==> src/rtl/kamus_mc_cu.sv <==
// Multi-cycle control unit: sequences fetch, decode, execute, memory and
// writeback, with a bounded wait on each memory handshake.
module kamus_mc_cu #(
  parameter int MEM_TIMEOUT = 15,
  parameter int TO_W        = $clog2(MEM_TIMEOUT + 1)
) (
  input  logic       clk_i,
  input  logic       rst_ni,
  input  logic [2:0] op_class_i,
  input  logic       branch_taken_i,
  input  logic       stall_i,
  output logic       imem_req_o,
  input  logic       imem_ack_i,
  output logic       dmem_req_o,
  output logic       dmem_we_o,
  input  logic       dmem_ack_i,
  output logic       ir_we_o,
  output logic       rf_we_o,
  output logic [1:0] wb_sel_o,
  output logic       pc_we_o,
  output logic [1:0] pc_sel_o,
  output logic       err_o,
  output logic [2:0] state_o
);

  typedef enum logic [2:0] {
    S_FETCH  = 3'd0,
    S_DECODE = 3'd1,
    S_EXEC   = 3'd2,
    S_MEM    = 3'd3,
    S_WB     = 3'd4,
    S_ERROR  = 3'd7
  } state_t;

  localparam logic [2:0] C_ALU   = 3'd0;
  localparam logic [2:0] C_LOAD  = 3'd1;
  localparam logic [2:0] C_STORE = 3'd2;
  localparam logic [2:0] C_BR    = 3'd3;
  localparam logic [2:0] C_JMP   = 3'd4;

  localparam logic [TO_W-1:0] W_LIM = TO_W'(MEM_TIMEOUT - 1);

  state_t          r_state;
  logic [TO_W-1:0] r_cnt;
  logic [2:0]      r_cls;
  logic            r_taken;

  logic w_mem_op;
  logic w_wr;
  logic w_go;

  assign w_mem_op = (r_cls == C_LOAD) || (r_cls == C_STORE);
  assign w_wr     = (r_cls == C_ALU) || (r_cls == C_LOAD)
                 || (r_cls == C_JMP);

  // The limit is checked against the pre-increment count so that an ack
  // on the final allowed cycle still completes the access.
  always_ff @(posedge clk_i or negedge rst_ni) begin
    if (!rst_ni) begin
      r_state <= S_FETCH;
      r_cnt   <= '0;
      r_cls   <= C_ALU;
      r_taken <= 1'b0;
    end else begin
      unique case (r_state)
        S_FETCH: begin
          if (imem_ack_i)          r_state <= S_DECODE;
          else if (r_cnt == W_LIM) r_state <= S_ERROR;
          else                     r_cnt   <= r_cnt + 1'b1;
        end
        S_DECODE: begin
          if (!stall_i) begin
            r_cls   <= op_class_i;
            r_state <= (op_class_i > C_JMP) ? S_ERROR : S_EXEC;
          end
        end
        S_EXEC: begin
          if (!stall_i) begin
            r_taken <= branch_taken_i;
            if (w_mem_op) begin
              r_state <= S_MEM;
              r_cnt   <= '0;
            end else begin
              r_state <= S_WB;
            end
          end
        end
        S_MEM: begin
          if (dmem_ack_i)          r_state <= S_WB;
          else if (r_cnt == W_LIM) r_state <= S_ERROR;
          else                     r_cnt   <= r_cnt + 1'b1;
        end
        S_WB: begin
          if (!stall_i) begin
            r_state <= S_FETCH;
            r_cnt   <= '0;
          end
        end
        S_ERROR: r_state <= S_ERROR;
        default: r_state <= S_ERROR;
      endcase
    end
  end

  // Outputs are gated by reset so an in-flight access drops immediately.
  assign w_go = rst_ni && (r_state == S_WB) && !stall_i;

  always_comb begin
    imem_req_o = 1'b0;
    dmem_req_o = 1'b0;
    dmem_we_o  = 1'b0;
    ir_we_o    = 1'b0;
    rf_we_o    = 1'b0;
    pc_we_o    = 1'b0;
    wb_sel_o   = 2'd0;
    pc_sel_o   = 2'd0;
    if (rst_ni) begin
      unique case (r_state)
        S_FETCH: begin
          imem_req_o = 1'b1;
          ir_we_o    = imem_ack_i;
        end
        S_MEM: begin
          dmem_req_o = 1'b1;
          dmem_we_o  = (r_cls == C_STORE);
        end
        default: ;
      endcase
    end
    if (w_go) begin
      pc_we_o = 1'b1;
      rf_we_o = w_wr;
    end
    if (rst_ni && r_state == S_WB) begin
      unique case (1'b1)
        (r_cls == C_JMP):         pc_sel_o = 2'd2;
        (r_cls == C_BR) && r_taken: pc_sel_o = 2'd1;
        default:                  pc_sel_o = 2'd0;
      endcase
    end
    if (rf_we_o) begin
      unique case (1'b1)
        (r_cls == C_LOAD): wb_sel_o = 2'd1;
        (r_cls == C_JMP):  wb_sel_o = 2'd2;
        default:           wb_sel_o = 2'd0;
      endcase
    end
  end

  assign err_o   = (r_state == S_ERROR);
  assign state_o = r_state;

endmodule

==> config.mk <==
export PLATFORM = asap7
export DESIGN_NAME = kamus_mc_cu
export DESIGN_NICKNAME = d
export VERILOG_FILES = /design/src/rtl/kamus_mc_cu.sv
export SDC_FILE = /design/constraint.sdc
export NUM_CORES = 1
export LEC_CHECK = 0
export BUFFER_PORTS_ARGS = -buffer_cell BUFx2_ASAP7_75t_R
export CAP_MARGIN = 10
export CELL_PAD_IN_SITES_DETAIL_PLACEMENT = 1
export CELL_PAD_IN_SITES_GLOBAL_PLACEMENT = 1
export CORE_MARGIN = 0.75
export CORE_UTILIZATION = 25
export CORNER = BC
export DETAILED_ROUTE_END_ITERATION = 10
export PLACE_DENSITY = 0.63
export SETUP_SLACK_MARGIN = 50.0
export SYNTH_ARGS = -nofsm -noshare
export SYNTH_HDL_FRONTEND = slang
export SYNTH_SLANG_ARGS = --single-unit
==> constraint.sdc <==
# times in ps, capacitances in fF
create_clock -name clk_i -period 220 [get_ports clk_i]
set_input_delay 11 -clock clk_i [delete_from_list [all_inputs] [get_ports clk_i]]
set_output_delay 11 -clock clk_i [all_outputs]
set_load 2 [all_outputs]
==> results of run 1 <==
## report_power, final
part | internal, W | leakage, nW | switching (W)
combinational | 0.000322 | 10.4 | 0.000298
sequential | 0.000130 | 1.29 | 0.0000438
clock | 0.0000241 | 0.174 | 0.0000271
total | 0.000477 | 11.9 | 0.000369
## worst max-delay path, delay by kind of cell (launching register included)
family          cells  cell delay [ps]
compound gates      1               29
buf+inv             1               14
flops               1               55
simple gates        3               52
## state kept, by name (all words and copies together) (netlist names)
register and count:
r_cls 3, r_taken 1, r_cnt 4, state_o 3
## per-stage QoR
stage	util [%]	power, W	setup WS [ps]	std cells
after floorplan	-	0.0005798	36.23	121
after global placement	32.05	0.0006290	26.32	197
after detailed placement	32.05	0.0006349	22.74	197
after CTS	36.60	0.0007902	25.99	221
after global routing	38.48	0.0008759	19.87	230
final	38.48	0.0008453	27.67	230
## what timing repair did
action,in CTS,in global routing
setup endpoints to repair,22,21
hold buffers,6,0
endpoints found under the hold margin,15,0
gates resized for setup,17,8
setup buffers,14,9
pin swaps,21,13
## Yosys cell counts (all sizes together)
library cell	number
INV	17
DFFASRHQN	11
AND3	8
NAND2	8
AND4	7
BUF	7
OA21	6
OR3	6
NOR2	5
OAI21	5
AND2	4
AO21	4
OA211	3
OAI22	3
OR4	3
NAND3	2
OR2	2
XOR2	2
AND5	1
AO32	1
AO33	1
AOI221	1
AOI22	1
OA33	1
OR5	1
TIEHI	1
## layout make-up
class                           count  area [um2]  area share (%)
Clock buffer                        4      0.2916           1.415
Inverter                           17      0.8165           3.963
Multi-Input combinational cell     75       8.106           39.35
Sequential cell                    11       4.170           20.24
Tap cell                           54       1.575           7.643
Tie cell                           11      0.4811           2.335
Timing Repair Buffer               58       5.161           25.05
## how the worst min path moves through the flow
stage | startpoint | end | slack (ps) | cells after the start
floorplan | rst_ni | r_cls[0] | -6 | 0
global placement | rst_ni | r_cnt[3] | 16 | 1
detailed placement | rst_ni | r_cnt[3] | 16 | 1
CTS | branch_taken_i | r_taken | 4 | 3
global route | branch_taken_i | r_taken | 3 | 3
finish | branch_taken_i | r_taken | 4 | 3
## routing by layer
metal	wire, um	vias up	global-route usage, %
M7	0	-	0
M6	0	0	0
M5	11	0	1.110
M4	27	17	2.223
M3	211	63	14.15
M2	132	697	12.48
M1	-	510	-
## cell families (layout without fill, tap and decap cells)
group / after synthesis / in the layout / synth area share [%]
xor gates and xnor gates: 2 / 2 / 2.449
buffers and inverters: 24 / 79 / 11.08
and+or+nand+nor: 47 / 47 / 33.12
other: 1 / 11 / 0.3195
AOI/OAI and AO/OA: 26 / 26 / 22.58
DFF: 11 / 11 / 30.46
==> impl_metrics.env, run 1 <==
export IMPL_min_period_ps=192.3
export IMPL_diodes=0
export IMPL_critPathMaxStageDelay_ps=55
export IMPL_crit_path_top_delay_cell="DFFASRHQNx1"
export IMPL_grt_pass1_wl_um=623
export IMPL_vias_per_cell=5.596
export IMPL_synth_top_cell_by_area="DFFASRHQNx1"
export IMPL_grt_pass1_vias=1313
export IMPL_r2r_end="r_cnt[0]"
export IMPL_cts_path_max_buffers=2
export IMPL_wl_per_cell_um=1.670
export IMPL_cts_made_buffers=3
export IMPL_layout_commonest_cell="BUFx3"
export IMPL_layout_area_overhead_vs_synth_pct=50.47
export IMPL_synthTopCellsByArea="DFFASRHQNx1, AND4x1, INVx1"
export IMPL_irDropWorstVdd_uv=6434
export IMPL_slew_viol_final=0
export IMPL_dp_final_hpwl_um=246.3
export IMPL_synthesis_area_um2=13.69
export IMPL_synth_top_area_share_pct=30.46
export IMPL_gr_total_overflow=0
export IMPL_io_buffers=22
export IMPL_crit_arrival_ps=181
export IMPL_cp_data_required_time_ps=209
export IMPL_drt_total_wl_um=384
export IMPL_io_pins=23
export IMPL_crit_start="state_o[0]"
export IMPL_first_iter_violations=21
export IMPL_yosysSeqAreaShare_pct=30.46
export IMPL_drc=0
export IMPL_dieArea_um2=79.21
export IMPL_routabilityCongestion=0.5617
export IMPL_p_leak_nw=11.91
export IMPL_status="complete, no violations"
export IMPL_syn_avg_cell_area_um2=0.1233
export IMPL_cts_sinks=11
export IMPL_postPlaceCellArea_um2=17.16
export IMPL_whs_ps=4.313
export IMPL_mostFrequentLayoutCells="BUFx3, BUFx2, INVx1"
export IMPL_reg2reg_setup_slack_ps=33
export IMPL_ys_ff_latch=11
export IMPL_finalCritPeriodShare_pct=87.42
export IMPL_postRouteAntennaNets=0
export IMPL_r2r_cells=7
export IMPL_startpoint_type="flip-flop"
export IMPL_tightestPinTransition_ps=47.01
export IMPL_setup_tns_ps=0
export IMPL_rsz0062_at_grt="true"
export IMPL_synth_cells=111
export IMPL_cts_htree_levels=1
export IMPL_fp_dieW_um=8.900
export IMPL_grt_max_degree=12
export IMPL_power_density_mw_per_mm2=41030
export IMPL_hp_class="in2reg"
export IMPL_cap_violations=0
export IMPL_num_vias=1287
export IMPL_cp_cell_sequence="NAND2x1 -> OR3x1 -> NOR2x1 -> OA211x2 -> BUFx3"
export IMPL_fill_cells=347
export IMPL_die_h_um=8.900
export IMPL_fin_skew_ps=1.791
export IMPL_setup_viol=0
export IMPL_critical_path_endpoint="rf_we_o"
export IMPL_synth_distinct_cells=32
export IMPL_design_area_um2=20.60
export IMPL_critPathCaptureType="output pin"
export IMPL_drive_above_1_share_pct=50.00
export IMPL_worstSetupPathType="reg2out"
export IMPL_rr_startpoint="state_o[1]"
export IMPL_cts_root_buf="BUFx2"
export IMPL_core_area_um2=53.54
export IMPL_worstPathMaxFanout=5
export IMPL_fmax_mhz=5199
export IMPL_relSlewSlack_pct=85.31
export IMPL_clk_latency_ps=30
export IMPL_finalHoldViolCount=0
export IMPL_clk_pin_slew_ps=16
export IMPL_grt_usage_pct=6.262
export IMPL_first_pass_iters=3
export IMPL_core_rowCount=27
export IMPL_fin_nets=186
export IMPL_start_util_pct=25.57
export IMPL_ys_warnings_count=1
export IMPL_cts_tree="built"
Note: power is estimated with default switching activity, not from simulation.
==> inputs of run 2 (changes only) <==
--- a/config.mk
+++ b/config.mk
@@ -9,7 +9,6 @@
 export CAP_MARGIN = 10
 export CELL_PAD_IN_SITES_DETAIL_PLACEMENT = 1
 export CELL_PAD_IN_SITES_GLOBAL_PLACEMENT = 1
-export CORE_MARGIN = 0.75
 export CORE_UTILIZATION = 25
 export CORNER = BC
 export DETAILED_ROUTE_END_ITERATION = 10
==> run 2 against run 1 <==
- die area up 12%
- worst hold slack hardly changed
- critical path depth increased by 1
- via count down 1.1%
- total power fell by 0.74%
- register-to-register slack worse by 2 ps
- core utilization shrank 0.27 points
- count of clock-buffer cells in the layout unchanged
- cell area fell by 0.71%
- sequential share of layout area is 0.14 points higher
==> impl_metrics.env, run 2 (synthesis gave the netlist of run 1 again) <==
export IMPL_status="complete, no violations"
export IMPL_clk_latency_ps=30
export IMPL_whs_ps=4.334
export IMPL_layout_area_overhead_vs_synth_pct=49.41
export IMPL_setup_viol=0
export IMPL_fin_nets=185
export IMPL_cts_tree="built"
export IMPL_dieArea_um2=88.36
export IMPL_cts_root_buf="BUFx2"
export IMPL_relSlewSlack_pct=86.65
export IMPL_core_area_um2=53.54
export IMPL_worstSetupPathType="reg2out"
export IMPL_grt_max_degree=13
export IMPL_io_pins=23
export IMPL_postPlaceCellArea_um2=17.25
export IMPL_cp_cell_sequence="BUFx6f -> NAND2x2 -> OR3x1 -> NOR2x1 -> AND4x1 -> BUFx3"
export IMPL_min_period_ps=194.8
export IMPL_cts_htree_levels=1
export IMPL_reg2reg_setup_slack_ps=31
export IMPL_design_area_um2=20.46
export IMPL_cp_data_required_time_ps=209
export IMPL_critPathCaptureType="output pin"
export IMPL_fin_skew_ps=1.684
export IMPL_timing_final_ws_setup_ps=25.23
export IMPL_die_h_um=9.400
export IMPL_cts_path_max_buffers=2
export IMPL_layout_commonest_cell="BUFx3"
export IMPL_hp_class="in2reg"
export IMPL_core_rowCount=27
export IMPL_startpoint_type="flip-flop"
export IMPL_finalCritPeriodShare_pct=88.53
export IMPL_cap_violations=0
export IMPL_dp_final_hpwl_um=245.1
export IMPL_finalHoldViolCount=0
export IMPL_diodes=0
export IMPL_crit_path_top_delay_cell="DFFASRHQNx1"
export IMPL_slew_viol_final=0
export IMPL_rsz0062_at_grt="true"
export IMPL_start_util_pct=25.57
export IMPL_drc=0
export IMPL_fill_cells=356
export IMPL_vias_per_cell=5.559
export IMPL_power_density_mw_per_mm2=41010
export IMPL_routabilityCongestion=0.5217
export IMPL_gr_total_overflow=0
export IMPL_first_pass_iters=2
export IMPL_grt_pass1_vias=1241
export IMPL_post_place_ws_ps=18.44
export IMPL_grt_pass1_wl_um=562
export IMPL_fp_dieW_um=9.400
export IMPL_grt_usage_pct=4.963
export IMPL_worstPathMaxFanout=6
export IMPL_drt_total_wl_um=367
export IMPL_num_vias=1273
export IMPL_first_iter_violations=53
export IMPL_crit_arrival_ps=184
export IMPL_cts_made_buffers=3
export IMPL_tightestPinTransition_ps=42.71
export IMPL_p_leak_nw=11.57
export IMPL_largest_reg_flops=4
export IMPL_wl_per_cell_um=1.603
export IMPL_clk_pin_slew_ps=16
export IMPL_postRouteAntennaNets=0
export IMPL_critPathMaxStageDelay_ps=47
export IMPL_top_register="r_cnt"
export IMPL_drive_above_1_share_pct=49.71
export IMPL_fmax_mhz=5134
export IMPL_mostFrequentLayoutCells="BUFx3, BUFx2, INVx1"
export IMPL_setup_tns_ps=0
export IMPL_cts_sinks=11
export IMPL_irDropWorstVdd_uv=6602
export IMPL_io_buffers=22
## run 2: stage by stage
stage / instances / utilization [%] / power [W]
after global routing: 229 / 38.21 / 0.0008707
after global placement: 198 / 32.22 / 0.0006321
after CTS: 221 / 36.17 / 0.0007670
final: 229 / 38.21 / 0.0008390
after floorplan: 121 / - / 0.0005798
after detailed placement: 198 / 32.22 / 0.0006376
## run 2: timing repair
item | in CTS | in global routing
pin swaps | 17 | 3
endpoints found under the setup margin | 21 | 20
resized for setup | 11 | 8
hold buffers | 6 | 0
setup buffers | 13 | 8
endpoints found under the hold margin | 15 | 0
## run 2: worst max-delay path: cells and delay by family (launching register included)
kind	cells	cell delay, ps
and+or+nand+nor	4	72
DFF	1	47
buffers and inverters	2	32
## run 2: layout make-up
cell class	instances	area (um2)	share of cell area (%)
flip-flops and latches	11	4.170	20.38
well taps	54	1.575	7.698
multi-input cells	75	8.238	40.27
clock buffers	4	0.2916	1.426
repair buffers	57	4.913	24.02
tie cells	11	0.4811	2.352
inverters	17	0.7873	3.849
## run 2: per-layer routing
| layer | wire [um] | track usage [%] | up-vias | part of all wire, % |
|---|---|---|---|---|
| M3 | 198 | 10.47 | 38 | 54 |
| M6 | 0 | 0 | 0 | 0 |
| M1 | - | - | 507 | - |
| M4 | 22 | 2.469 | 17 | 6.0 |
| M5 | 8 | 0.9250 | 0 | 2.2 |
| M2 | 136 | 10.10 | 711 | 37 |
| M7 | 0 | 0 | - | 0 |
## run 2: final timing paths
path,startpoint,to,depth (start not counted)
min reg2reg,r_cnt[3],r_cnt[3],1
max in group asynchronous,rst_ni,r_cls[0],3
min in group asynchronous,rst_ni,state_o[0],3
min,branch_taken_i,r_taken,3
max reg2reg,state_o[0],r_cnt[2],7
max,state_o[1],wb_sel_o[1],6
## run 2: power breakdown
| part | internal [W] | leakage [nW] | switching [W] |
|---|---|---|---|
| Sequential | 0.000130 | 1.29 | 0.0000370 |
| Clock | 0.0000241 | 0.174 | 0.0000270 |
| Combinational | 0.000318 | 10.1 | 0.000303 |
